### src/rtl/sync_fifo_occ_pkg.sv
// Shared types and helpers for the FIFO occupancy tracker.
//   occ_cnt_w   : width of a count that must hold the values 0..depth
//   occ_flags_t : per-channel status decode (full/empty/almost_full/almost_empty)
//   occ_clamp_e : result of clamping the next count to the range 0..DEPTH
package sync_fifo_occ_pkg;

    function automatic int unsigned occ_cnt_w(input int unsigned depth);
        return $clog2(depth + 1);
    endfunction

    typedef struct packed {
        logic full;
        logic empty;
        logic af;
        logic ae;
    } occ_flags_t;

    typedef enum logic [1:0] {
        OCC_OK,
        OCC_OVF,
        OCC_UNF
    } occ_clamp_e;

endpackage

### src/rtl/sync_fifo_occ_channel.sv
// One occupancy channel: bounded count, sticky overflow/underflow, flag decode.
// State updates on the falling clk edge; reset is asynchronous, active-high.
// Optional macro SYNC_FIFO_OCC_PEAK_EN adds a running-maximum register.
// Ports:
//   clk, reset          clock (falling edge) and async active-high reset
//   clr                 synchronous clear of count and sticky bits
//   inc/inc_amt         add inc_amt when inc is set
//   dec/dec_amt         subtract dec_amt when dec is set
//   count               current occupancy (0..DEPTH)
//   flags               combinational decode of count
//   overflow/underflow  sticky clamp indicators
//   peak                (SYNC_FIFO_OCC_PEAK_EN only) max count since reset/clr
module sync_fifo_occ_channel
    import sync_fifo_occ_pkg::*;
#(
    parameter int unsigned DEPTH    = 16,
    parameter int unsigned STEP_W   = 3,
    parameter int          AF_LEVEL = 14,
    parameter int          AE_LEVEL = 2,
    parameter int unsigned CNT_W    = 5
) (
    input  logic              clk,
    input  logic              reset,
    input  logic              clr,
    input  logic              inc,
    input  logic [STEP_W-1:0] inc_amt,
    input  logic              dec,
    input  logic [STEP_W-1:0] dec_amt,
    output logic [CNT_W-1:0]  count,
    output occ_flags_t        flags,
    output logic              overflow,
    output logic              underflow
`ifdef SYNC_FIFO_OCC_PEAK_EN
    ,
    output logic [CNT_W-1:0]  peak
`endif
);

    // One extra bit over count+step keeps the signed sum from wrapping.
    localparam int unsigned SUM_W = CNT_W + STEP_W + 1;
    localparam logic signed [SUM_W-1:0] DEPTH_S = SUM_W'(DEPTH);

    logic [CNT_W-1:0]        count_q, count_d;
    logic                    ovf_q, unf_q;
    logic signed [SUM_W-1:0] sum;
    occ_clamp_e              clamp;

    always_comb begin
        sum = SUM_W'(count_q);
        if (inc) sum = sum + SUM_W'(inc_amt);
        if (dec) sum = sum - SUM_W'(dec_amt);

        clamp   = OCC_OK;
        count_d = sum[CNT_W-1:0];
        if (sum[SUM_W-1]) begin
            clamp   = OCC_UNF;
            count_d = '0;
        end else if (sum > DEPTH_S) begin
            clamp   = OCC_OVF;
            count_d = CNT_W'(DEPTH);
        end
    end

    always_ff @(negedge clk or posedge reset) begin
        if (reset) begin
            count_q <= '0;
            ovf_q   <= 1'b0;
            unf_q   <= 1'b0;
        end else if (clr) begin
            count_q <= '0;
            ovf_q   <= 1'b0;
            unf_q   <= 1'b0;
        end else begin
            count_q <= count_d;
            if (clamp == OCC_OVF) ovf_q <= 1'b1;
            if (clamp == OCC_UNF) unf_q <= 1'b1;
        end
    end

`ifdef SYNC_FIFO_OCC_PEAK_EN
    logic [CNT_W-1:0] peak_q;

    // Tracks the post-clamp value, so it never exceeds DEPTH.
    always_ff @(negedge clk or posedge reset) begin
        if (reset) begin
            peak_q <= '0;
        end else if (clr) begin
            peak_q <= '0;
        end else if (count_d > peak_q) begin
            peak_q <= count_d;
        end
    end

    assign peak = peak_q;
`endif

    assign count     = count_q;
    assign overflow  = ovf_q;
    assign underflow = unf_q;

    always_comb begin
        flags.full  = (count_q == CNT_W'(DEPTH));
        flags.empty = (count_q == '0);
        flags.af    = (count_q >= CNT_W'(AF_LEVEL));
        flags.ae    = (count_q <= CNT_W'(AE_LEVEL));
    end

endmodule

### src/rtl/sync_fifo_occupancy_tracker.sv
// Multi-channel occupancy tracker for the PE-array synchronous FIFOs.
// Each channel is an independent sync_fifo_occ_channel; this level only
// packs/unpacks the per-channel vectors (channel c at [c*W +: W]).
// Optional macro SYNC_FIFO_OCC_PEAK_EN adds the peak output.
// Ports:
//   clk, reset                  clock (falling edge) and async active-high reset
//   clr[NUM_CH]                 per-channel synchronous clear
//   inc, inc_amt, dec, dec_amt  per-channel step requests and amounts
//   count                       per-channel occupancy
//   full, empty, almost_full, almost_empty  per-channel flags
//   overflow, underflow         per-channel sticky clamp indicators
//   peak                        (SYNC_FIFO_OCC_PEAK_EN only) per-channel maximum
module sync_fifo_occupancy_tracker
    import sync_fifo_occ_pkg::*;
#(
    parameter int unsigned NUM_CH   = 4,
    parameter int unsigned DEPTH    = 16,
    parameter int unsigned STEP_W   = 3,
    parameter int          AF_LEVEL = int'(DEPTH) - 2,
    parameter int          AE_LEVEL = 2,
    localparam int unsigned CNT_W   = occ_cnt_w(DEPTH)
) (
    input  logic                     clk,
    input  logic                     reset,
    input  logic [NUM_CH-1:0]        clr,
    input  logic [NUM_CH-1:0]        inc,
    input  logic [NUM_CH*STEP_W-1:0] inc_amt,
    input  logic [NUM_CH-1:0]        dec,
    input  logic [NUM_CH*STEP_W-1:0] dec_amt,
    output logic [NUM_CH*CNT_W-1:0]  count,
    output logic [NUM_CH-1:0]        full,
    output logic [NUM_CH-1:0]        empty,
    output logic [NUM_CH-1:0]        almost_full,
    output logic [NUM_CH-1:0]        almost_empty,
    output logic [NUM_CH-1:0]        overflow,
    output logic [NUM_CH-1:0]        underflow
`ifdef SYNC_FIFO_OCC_PEAK_EN
    ,
    output logic [NUM_CH*CNT_W-1:0]  peak
`endif
);

    if (DEPTH < 1) begin : g_bad_depth
        $error("DEPTH must be >= 1");
    end
    if (AF_LEVEL < 0 || AF_LEVEL > int'(DEPTH)) begin : g_bad_af
        $error("AF_LEVEL must be in 0..DEPTH");
    end
    if (AE_LEVEL < 0 || AE_LEVEL > int'(DEPTH)) begin : g_bad_ae
        $error("AE_LEVEL must be in 0..DEPTH");
    end

    for (genvar c = 0; c < NUM_CH; c++) begin : g_ch
        occ_flags_t flags;

        sync_fifo_occ_channel #(
            .DEPTH    (DEPTH),
            .STEP_W   (STEP_W),
            .AF_LEVEL (AF_LEVEL),
            .AE_LEVEL (AE_LEVEL),
            .CNT_W    (CNT_W)
        ) u_channel (
            .clk       (clk),
            .reset     (reset),
            .clr       (clr[c]),
            .inc       (inc[c]),
            .inc_amt   (inc_amt[c*STEP_W +: STEP_W]),
            .dec       (dec[c]),
            .dec_amt   (dec_amt[c*STEP_W +: STEP_W]),
            .count     (count[c*CNT_W +: CNT_W]),
            .flags     (flags),
            .overflow  (overflow[c]),
            .underflow (underflow[c])
`ifdef SYNC_FIFO_OCC_PEAK_EN
            ,
            .peak      (peak[c*CNT_W +: CNT_W])
`endif
        );

        assign full[c]         = flags.full;
        assign empty[c]        = flags.empty;
        assign almost_full[c]  = flags.af;
        assign almost_empty[c] = flags.ae;
    end

endmodule

### config.mk
export PLATFORM = asap7
export DESIGN_NAME = sync_fifo_occupancy_tracker
export DESIGN_NICKNAME = d
export VERILOG_FILES = /design/src/rtl/sync_fifo_occ_pkg.sv /design/src/rtl/sync_fifo_occ_channel.sv /design/src/rtl/sync_fifo_occupancy_tracker.sv
export SDC_FILE = /design/constraint.sdc
export NUM_CORES = 1
export LEC_CHECK = 0
export BUFFER_PORTS_ARGS = -buffer_cell BUFx2_ASAP7_75t_R
export CORE_ASPECT_RATIO = 1.5
export CORE_MARGIN = 1
export CORE_UTILIZATION = 30
export CORNER = BC
export CTS_CLUSTER_SIZE = 25
export DETAILED_ROUTE_END_ITERATION = 7
export GPL_TIMING_DRIVEN = 0
export PLACE_DENSITY = 0.61
export SETUP_SLACK_MARGIN = 15.0
export SYNTH_ARGS = -nofsm -noshare
export SYNTH_HDL_FRONTEND = slang
export SYNTH_HIERARCHICAL = 1
export SYNTH_MINIMUM_KEEP_SIZE = 0
export SYNTH_SLANG_ARGS = --single-unit
export TNS_END_PERCENT = 30
### constraint.sdc
# times in ps, capacitances in fF
create_clock -name clk -period 330 [get_ports clk]
set_input_delay 66 -clock clk [delete_from_list [all_inputs] [get_ports clk]]
set_output_delay 66 -clock clk [all_outputs]
set_load 1 [all_outputs]
Word-level counts from Yosys, hierarchy flattened
Cells that the tools add are included.
- output and inout port bits: 44
- register bits after elaboration: 28
- logic and storage cells: 100
- bits of input ports: 38
- add/subtract/negate cells: 8
- mux-type cells: 44
- reduce and logical (&&, ||, !) cells: 12
- magnitude comparators: 12
- equality and inequality tests: 12
- operators by type and width (kind ; number):
    9-bit two-way mux ; 8
    5-bit two-way mux ; 12
    9-bit by 6-bit > comparator with 1-bit output, second input constant ; 4
    9-bit by 3-bit subtractor with 9-bit output ; 4
    5-bit by 3-bit adder with 6-bit output ; 4
    5-bit equality test, second input constant ; 4
    5-bit by 4-bit >= comparator with 1-bit output, second input constant ; 4
    5-bit by 2-bit <= comparator with 1-bit output, second input constant ; 4
    5-bit zero test ; 4
    1-bit two-way mux ; 20
    2-bit nonzero test ; 8
    2-bit by 1-bit equality test with 1-bit output, second input constant ; 4
    2-bit equality test, second input constant ; 4
    2-bit two-way mux ; 4

Depth between registers and ports, before layout
Gate-level depths: netlist of the first run.
- word-level depth: 10
- gate-level depth with buffers: 14
- gate-level depth less buffers: 14

Cells and area by module
The synthesis of the first run kept the hierarchy.
- modules (own cells, without submodules) (module ; cells an instance ; instances ; area each (um^2)):
    sync_fifo_occ_channel (g_ch[1].u_channel ...) ; 94 ; 3 ; 11.227
    sync_fifo_occ_channel (g_ch[0].u_channel) ; 109 ; 1 ; 12.685

==> flow_summary.toml, run 1 <==
[status]
status = "complete, but fails checks"
violations = "setup timing"

[global_route]
grt_max_degree = 16
grt_use_total_pct = 6.047
grt_pass1_wl_mm = 1.731
grt_pass1_vias = 3969
grt-ovfl-total = 0

[power]
p_leak_uw = 0.04035
power.density_nw_per_um2 = 15630
power.total_uw = 979.5
ir_drop_v = 0.004091

[logic_synthesis]
yosysSeqAreaShare_pct = 22.89
ys_ff_latch = 28
yosysWarnings = 36
yosysTopAreaCellShare_pct = 22.89
postSynthCellCount = 391
netlist_area_um2 = 46.36
avgSynthCellArea_um2 = 0.1186
synth_area_leaders = "DFFASRHQNx1 23%, AND2x2 7.0%, INVx1 6.3%, OA211x2 5.3%, XNOR2x2 5.2%"
ys.flop_type = "DFFASRHQNx1"
synth_top_area_cell = "DFFASRHQNx1"
async_flop_share_pct = 100.0
ys_types = 41

[floorplanning]
die_h_um = 17.23
core-area_um2 = 152.7
num_rows = 56
io_pins = 82
initial_core_util_pct = 30.37
die_w_um = 12.15
design.die.area_um2 = 209.3

[place]
hpwl_um = 857.5
numPortBuffers = 80
gp_congestion = 0.5310
dp_slack_ps = -224.6
place_area_um2 = 57.10

[worst_hold_path]
worstHoldEndpoint = "g_ch[0].u_channel/overflow"
hold_path.startpoint = "g_ch[0].u_channel/overflow"
hold_depth = 2
worstHoldPathType = "reg -> reg"

[setup_path]
cpPeakStageDelay_ps = 44
rr_startpoint = "g_ch[1].u_channel/count[0]"
crit_path_end_kind = "flip-flop"
cp-start-kind = "primary input"
worstPathCellList = "BUFx12f -> NAND2x2 -> FAx1 -> AND2x2 -> AO21x2 -> INVx2 -> FAx1 -> XOR2x2 -> OR5x1 -> OA221x2 -> AND3x4 -> OR3x1 -> AND5x2 -> OA211x2"
r2r-end = "g_ch[1].u_channel/count[1]"
cp_slowest_cell = "FAx1"
cp.arrival_ps = 367
cp_max_fo = 4
setup.worst_path.class = "in -> reg"
critPathMostFrequentCell = "FAx1"
r2r_cells = 14
worstPathRequired_ps = 212
r2r_setup_slack_ps = -39

[final_layout]
areaGrowthSynthToFinish_pct = 35.19
antennaDiodeCount = 0
drive_gt1_share_pct = 53.90
layout.nets = 585
fin_area_um2 = 62.68

[drt]
vias = 3960
wire_per_inst_um = 1.582
m3_length_um = 570
wirelength_mm = 1.028
wl_m2_um = 341
first_pass_iters = 2
drc_errors = 0
postRouteAntennaNets = 0
vias_per_cell = 6.092
m4_length_um = 81
drt-initial-drc-count = 80

[timing]
hold_viol = 0
setup_slack_ps = -155.9
setup_tns_ps = -6027
slew_violations = 0
finalSetupViolCount = 72
tightest_slew_ps = 70.05
slew_headroom_pct = 78.11
finClkSkew_ps = 4.051
holdWs_ps = 47.96
rsz0062_at_grt = "yes"

[clock_network]
clock_sinks = 28
ctsLongestPathBuffers = 2
cts_tree = "built"
cts_made_buffers = 3
clock_latency_ps = 53
cts_root_buf = "BUFx4"
clkTransAtPathRegs_ps = 9
htree_levels = 1

[flow_run]
max_cap_viol_count = 0
-- critical path, delay by kind of cell --
family / cells / cell delay (ps)
AOI/OAI and AO/OA: 3 / 67
and+or+nand+nor: 6 / 118
adders and majority gates: 2 / 67
xor gates and xnor gates: 1 / 29
buffers and inverters: 2 / 17
-- Yosys cell counts (4+ instances only) --
| library cell | instances |
|---|---|
| NAND2x1 | 13 |
| INVx2 | 6 |
| OR2x2 | 13 |
| DFFASRHQNx1 | 28 |
| AOI21x1 | 10 |
| TIEHIx1 | 4 |
| AND4x1 | 7 |
| OAI21x1 | 7 |
| AO32x1 | 5 |
| XNOR2x1 | 7 |
| XNOR2x2 | 15 |
| BUFx4f | 4 |
| XOR2x2 | 8 |
| OR3x2 | 6 |
| OA221x2 | 4 |
| OA211x2 | 21 |
| AO21x1 | 18 |
| NOR2x1 | 4 |
| FAx1 | 8 |
| INVx1 | 67 |
| OR3x1 | 13 |
| AND5x1 | 9 |
| OR5x1 | 7 |
| OR4x1 | 4 |
| MAJx2 | 5 |
| AND3x1 | 13 |
| AND2x2 | 37 |
| OA21x2 | 21 |
| BUFx2 | 4 |
-- cells by family (layout without fill, tap and decap cells) --
logic type	count (synthesis)	in the layout	share of synthesized area [%]
xor gates and xnor gates	30	30	10.60
and+or+nand+nor	134	134	27.33
other	4	28	0.3774
buffers and inverters	85	208	9.465
DFF	28	28	22.89
adders and majority gates	13	13	4.937
AOI/OAI and AO/OA	97	97	24.40
-- per-layer routing --
layer	vias to the layer above	share of wire (%)	track usage, %
M7	-	0	0
M6	0	0	0
M5	0	3.5	1.670
M4	50	7.9	2.257
M3	176	55	13.93
M2	2148	33	11.25
M1	1586	-	-
-- sequential cells by signal, summed over array words and instances, names as in the netlist --
name                      flops
g_ch.u_channel/underflow      4
g_ch.u_channel/overflow       4
g_ch.u_channel/count         20
-- worst max path at each step --
stage                from                          to  slack (ps)  cells after the start
6_report       inc_amt[6]  g_ch[2].u_channel/count[1]        -156                     14
5_1_grt        inc_amt[3]  g_ch[1].u_channel/count[1]        -162                     14
4_1_cts        inc_amt[6]  g_ch[2].u_channel/count[1]        -159                     14
3_5_place_dp   inc_amt[0]  g_ch[0].u_channel/count[3]        -225                     13
3_3_place_gp   inc_amt[0]  g_ch[0].u_channel/count[3]        -223                     13
2_1_floorplan  inc_amt[3]  g_ch[1].u_channel/count[1]        -190                     13
-- metrics by stage --
stage | util, % | std cells
2_1_floorplan | - | 415
3_3_place_gp | 37.40 | 607
3_5_place_dp | 37.40 | 607
4_1_cts | 40.80 | 648
5_1_grt | 41.05 | 650
6_report | 41.05 | 650
-- power breakdown --
part	total (µW)	switching, µW	internal, µW
combinational	668	286	382
sequential	172	39.6	133
clock	139	77.3	61.5
total	980	403	577
-- layout make-up --
cell class | instances | area, µm²
multi-input cells | 274 | 32.29
clock buffers | 4 | 0.5395
well taps | 112 | 3.266
plain buffers | 9 | 1.166
inverters | 72 | 3.703
repair buffers | 95 | 8.646
flip-flops and latches | 28 | 10.61
tie cells | 28 | 1.225
clock inverters | 28 | 1.225
fillers | 851 | 90.00
-- timing repair --
| action | 4_1_cts | 5_1_grt |
|---|---|---|
| resized for setup | 88 | 8 |
| setup buffers | 13 | 2 |
| pin swaps | 60 | 42 |
| hold buffers | 0 | 0 |
| endpoints found under the hold margin | 0 | 0 |
| setup endpoints to repair | 72 | 72 |
-- layout by cell type, fill, tap and decap left out, types with 8 or more instances in the layout --
cell type,count
AND2x2,37
AND3x1,13
AO21x1,15
AOI21x1,10
BUFx2,35
BUFx3,55
BUFx6f,8
DFFASRHQNx1,28
FAx1,8
INVx1,71
INVx2,23
NAND2x1,9
OA211x2,21
OA21x2,21
OR2x2,13
OR3x1,13
TIEHIx1,28
XNOR2x2,15
XOR2x2,8
(Power assumes the default switching activity.)
==> run 2, diff against run 1 <==
Settings changed: SYNTH_HIERARCHICAL 1 to default, SYNTH_MINIMUM_KEEP_SIZE 0 to default.
==> run 2 against run 1 <==
- the flow still finishes with violations (setup timing)
- largest cell class unchanged
- final cell count shrank 4.9%
- combinational power grew 12%
- sequential power grew 12%
- first-iteration DRC count shrank 49%
- area after synthesis shrank 6.8%
==> flow_summary.toml, run 2 <==
[status]
status = "complete, but fails checks"
violations = "setup timing"

[final_layout]
areaGrowthSynthToFinish_pct = 38.06
layout_common_cells = "72 x BUFx3, 68 x INVx1, 35 x BUFx2"
antennaDiodeCount = 0
largest_reg_flops = 20
layout.nets = 557
fill_cells = 757
fin_area_um2 = 59.66
drive_gt1_share_pct = 48.24
fin_cells = 618
final_common_cell = "BUFx3"

[setup_path]
r2r_setup_slack_ps = -21
cpPeakStageDelay_ps = 37
cp_max_fo = 4
cp.arrival_ps = 341
critPathMostFrequentCell = "FAx1"
worstPathRequired_ps = 202
crit_path_end_kind = "flip-flop"
setup.worst_path.class = "in -> reg"
cp_slowest_cell = "FAx1"
worstPathCellList = "BUFx12f -> NAND2x2 -> FAx1 -> INVx1 -> AND2x2 -> OR2x2 -> FAx1 -> XNOR2x2 -> NAND2x1 -> AO21x1 -> AND5x1 -> OA31x2 -> OA211x2 -> OA21x2"
cp-start-kind = "primary input"

[place]
hpwl_um = 782.3
numPortBuffers = 76
dp_cells = 563
place_area_um2 = 53.79
gp_congestion = 0.5411

[logic_synthesis]
yosysWarnings = 1
yosysSeqAreaShare_pct = 24.56
async_flop_share_pct = 100.0
synthTopCellsByCount = "58 x INVx1, 34 x NAND2x1, 28 x DFFASRHQNx1, 23 x AND2x2, 19 x XNOR2x2"
synth_top_area_cell = "DFFASRHQNx1"
avgSynthCellArea_um2 = 0.1228
synth_area_leaders = "DFFASRHQNx1 25%, XNOR2x2 7.1%, NAND2x1 6.9%, INVx1 5.9%, AND2x2 4.7%"
postSynthCellCount = 352
ys.flop_type = "DFFASRHQNx1"
yosysTopAreaCellShare_pct = 24.56
netlist_area_um2 = 43.22
synth_most_common_cell = "INVx1"
ys_types = 38
ys_ff_latch = 28

[worst_hold_path]
worstHoldPathType = "reg -> reg"

[drt]
drc_errors = 0
wl_m2_um = 308
vias_per_cell = 5.803
m3_length_um = 510
first_pass_iters = 4
postRouteAntennaNets = 0
wirelength_um = 947
drt-initial-drc-count = 41
wire_per_inst_um = 1.532
m4_length_um = 98
vias = 3586

[timing]
setup_tns_ps = -5329
holdWs_ps = 39.85
finalSetupViolCount = 72
tightest_slew_ps = 174.7
hold_viol = 0
rsz0062_at_grt = "yes"
slew_violations = 0
finClkSkew_ps = 5.050
slew_headroom_pct = 45.41
setup_slack_ps = -139.2

[clock_network]
ctsLongestPathBuffers = 2
ctsHoldBuffers = 0
htree_levels = 1
cts_tree = "built"
clock_latency_ps = 54
clkTransAtPathRegs_ps = 9
cts_made_buffers = 3
clock_sinks = 28
cts_root_buf = "BUFx4"

[floorplanning]
die_h_um = 16.70
io_pins = 82
initial_core_util_pct = 30.49
num_rows = 54
design.die.area_um2 = 197.0
die_w_um = 11.80
core-area_um2 = 141.7

[global_route]
grt_pass1_vias = 3758
grt_max_degree = 29
grt_use_total_pct = 5.895
grt-ovfl-total = 0
grt_pass1_wl_mm = 1.578

[flow_run]
max_cap_viol_count = 0

[power]
power.density_nw_per_um2 = 18090
p_leak_uw = 0.03690
ir_drop_v = 0.003806
power.total_uw = 1079
[run 2: stage by stage]
step	worst slack, ps	util, %
4_1_cts	-144.0	41.47
2_1_floorplan	-181.3	-
3_3_place_gp	-213.9	37.95
3_5_place_dp	-216.0	37.95
5_1_grt	-146.5	42.10
6_report	-139.2	42.10
[run 2: path summary, 6_finish.rpt]
kind	from	end	cells after the start
max	inc_amt[6]	g_ch[2].u_channel.count[3]	14
min	g_ch[0].u_channel.underflow	g_ch[0].u_channel.underflow	1
max reg2reg	g_ch[2].u_channel.count[0]	g_ch[2].u_channel.count[3]	14
min reg2reg	g_ch[0].u_channel.underflow	g_ch[0].u_channel.underflow	1
max in group asynchronous	reset	g_ch[3].u_channel.count[4]	2
min in group asynchronous	reset	g_ch[2].u_channel.count[1]	2
[run 2: what timing repair did]
action	in CTS	in global routing
gates resized for setup	90	1
setup buffers	14	10
endpoints found under the setup margin	72	72
pin swaps	44	25
[run 2: power by group]
| group | internal, µW | switching [µW] | leakage [µW] |
|---|---|---|---|
| Clock | 61.5 | 75.9 | 0.000913 |
| Combinational | 422 | 328 | 0.0331 |
| Sequential | 142 | 49.4 | 0.00293 |
[run 2: metal layers]
layer / up-vias / share of wire (%) / GRT usage, %
M7: - / 0 / 0
M6: 0 / 0 / 0
M5: 0 / 3.1 / 1.513
M4: 47 / 10 / 2.863
M3: 167 / 54 / 13.53
M2: 1926 / 33 / 10.47
M1: 1446 / - / -
[run 2: logic make-up (layout without fill, tap and decap cells)]
group	after synthesis	in the layout	share of synthesized area [%]
flops	28	28	24.56
buf+inv	78	209	9.750
simple gates	141	141	31.95
xor+xnor	28	28	10.43
fa+ha+maj	13	13	5.297
other cells	1	28	0.1012
compound gates	63	63	17.91
[run 2: critical path: cells and delay by family]
kind,cells,cell delay [ps]
and+or+nand+nor,5,84
adders and majority gates,2,61
buffers and inverters,2,18
xor gates and xnor gates,1,30
AOI/OAI and AO/OA,4,79
[run 2: layout make-up]
| class | instances | area (µm²) | share of cell area, % |
|---|---|---|---|
| Clock buffer | 4 | 0.5395 | 0.9042 |
| Buffer | 18 | 1.837 | 3.079 |
| Clock inverter | 28 | 1.225 | 2.053 |
| Timing Repair Buffer | 100 | 9.083 | 15.22 |
| Multi-Input combinational cell | 245 | 29.09 | 48.75 |
| Tap cell | 108 | 3.149 | 5.279 |
| Tie cell | 28 | 1.225 | 2.053 |
| Sequential cell | 28 | 10.61 | 17.79 |
| Inverter | 59 | 2.901 | 4.863 |
==> run 3, diff against run 2 <==
Settings changed: CELL_PAD_IN_SITES_DETAIL_PLACEMENT from default to 2, CELL_PAD_IN_SITES_GLOBAL_PLACEMENT from default to 2, PLACE_DENSITY 0.61 to 0.89, SLEW_MARGIN from default to 20.
==> run 3 against run 2 <==
- the run still ends with setup timing unresolved
- combinational power up 3.5%
- global-route usage up 1.4 points
- setup slack worse by 1.4 ps
- critical path type unchanged
==> flow_summary.toml, run 3 (synthesis gave the netlist of run 2 again) <==
[status]
status = "complete, but fails checks"
violations = "setup timing"

[place]
hpwl_um = 912.5
numPortBuffers = 76
dp_cells = 563
gp_congestion = 0.5330

[setup_path]
cp_max_fo = 6
crit_path_end_kind = "flip-flop"
worstPathRequired_ps = 203
setup.worst_path.class = "in -> reg"
cp.arrival_ps = 343
cp-start-kind = "primary input"

[clock_network]
cts_tree = "built"
ctsLongestPathBuffers = 2
cts_made_buffers = 3
clock_latency_ps = 55
htree_levels = 1
clkTransAtPathRegs_ps = 10
ctsHoldBuffers = 0
cts_root_buf = "BUFx4"
clock_sinks = 28

[drt]
m3_length_um = 677
vias = 3687
vias_per_cell = 5.947
m4_length_um = 74
drc_errors = 0
postRouteAntennaNets = 0
wire_per_inst_um = 1.918
drt-initial-drc-count = 51
wirelength_mm = 1.189
wl_m2_um = 394
first_pass_iters = 3

[final_layout]
layout_common_cells = "70 x BUFx3, 66 x INVx1, 35 x BUFx2, 28 x DFFASRHQNx1, 28 x TIEHIx1"
fill_cells = 933
final_common_cell = "BUFx3"
multi_input_area_um2 = 29.52
fin_cells = 620
final_util_pct = 42.85
layout.nets = 559
areaGrowthSynthToFinish_pct = 40.52
drive_gt1_share_pct = 49.80
largest_reg_flops = 20
antennaDiodeCount = 0
register_area_um2 = 10.61

[floorplanning]
io_pins = 82
die_w_um = 11.80
die_h_um = 16.70
num_rows = 54
initial_core_util_pct = 30.49
design.die.area_um2 = 197.0
core-area_um2 = 141.7

[power]
pwr-share-comb_pct = 68.6
p_leak_uw = 0.03796
p_clk_share_pct = 14.3
power.density_nw_per_um2 = 18620
seqPwrFrac_pct = 17.1
power.switching_uw = 475.4
power.total_uw = 1131
p_sw_share_pct = 42.04
intPower_uw = 655.4
ir_drop_v = 0.004109

[global_route]
grt-ovfl-total = 0
grt_max_degree = 29
grt_use_total_pct = 7.250
grt_pass1_wl_mm = 1.909
grt_pass1_vias = 4067

[timing]
holdWs_ps = 40.34
finClkSkew_ps = 5.326
rsz0062_at_grt = "yes"
tightest_slew_ps = 185.1
setup_slack_ps = -140.6
slew_violations = 0
hold_viol = 0
slew_headroom_pct = 42.14
finalSetupViolCount = 72

[flow_run]
max_cap_viol_count = 0

[worst_hold_path]
worstHoldPathType = "reg -> reg"
-- run 3: cell count changes in the layout (fill, tap and decap cells not counted), sizes merged --
cell	delta
BUF	+2
-- run 3: worst paths after layout --
check	startpoint	end	slack (ps)	cells past startpoint
setup / recovery	inc_amt[3]	g_ch[1].u_channel.count[2]	-141	14
hold / removal	g_ch[1].u_channel.overflow	g_ch[1].u_channel.overflow	40	1
setup reg to reg	g_ch[1].u_channel.count[0]	g_ch[1].u_channel.count[2]	-29	14
hold reg to reg	g_ch[1].u_channel.overflow	g_ch[1].u_channel.overflow	40	1
max in group asynchronous	reset	g_ch[3].u_channel.underflow	77	2
min in group asynchronous	reset	g_ch[2].u_channel.underflow	224	2
-- run 3: layout make-up --
cell class | count | share of cell area (%)
multi-input cells | 245 | 48.62
flip-flops and latches | 28 | 17.48
repair buffers | 102 | 15.49
well taps | 108 | 5.186
inverters | 59 | 4.850
plain buffers | 18 | 3.121
clock inverters | 28 | 2.017
tie cells | 28 | 2.017
clock buffers | 4 | 1.224
-- run 3: layer usage --
| metal | vias up | share of wire [%] | track usage (%) |
|---|---|---|---|
| M5 | 0 | 3.5 | 1.963 |
| M4 | 55 | 6.2 | 2.369 |
| M3 | 150 | 57 | 17.47 |
| M6 | 0 | 0 | 0 |
| M1 | 1449 | - | - |
| M7 | - | 0 | 0 |
| M2 | 2033 | 33 | 12.80 |
-- run 3: repair_timing --
| action | in CTS | in global routing |
|---|---|---|
| hold endpoints to repair | 0 | 0 |
| gates resized for setup | 94 | 9 |
| setup buffers | 19 | 7 |
| pin swaps | 45 | 23 |
| endpoints found under the setup margin | 72 | 72 |
-- run 3: critical path, stage by stage --
cell,delay (ps)
BUFx12f,10
NAND2x2,7
FAx1,38
NOR2x1,16
NOR2x1,13
FAx1,27
BUFx3,21
AND3x1,11
OR5x1,35
BUFx6f,16
OA21x2,17
OR5x1,28
AO21x2,24
AOI21x1,11
-- run 3: power by group through the flow --
stage	Sequential, µW	Clock, µW	Combinational (µW)
floorplan	182	26.2	522
global placement	190	26.2	650
detailed placement	192	26.2	660
CTS	194	164	750
global route	197	175	810
finish	194	161	776
-- run 3: stage by stage --
| step | cell area, µm² | worst slack [ps] | TNS (ps) |
|---|---|---|---|
| after floorplan | 45.10 | -181.3 | -4184 |
| after global placement | 53.79 | -212.6 | -5249 |
| after detailed placement | 53.79 | -215.9 | -5382 |
| after CTS | 59.73 | -141.7 | -5415 |
| after global routing | 60.73 | -149.9 | -5898 |
| final | 60.73 | -140.6 | -5462 |
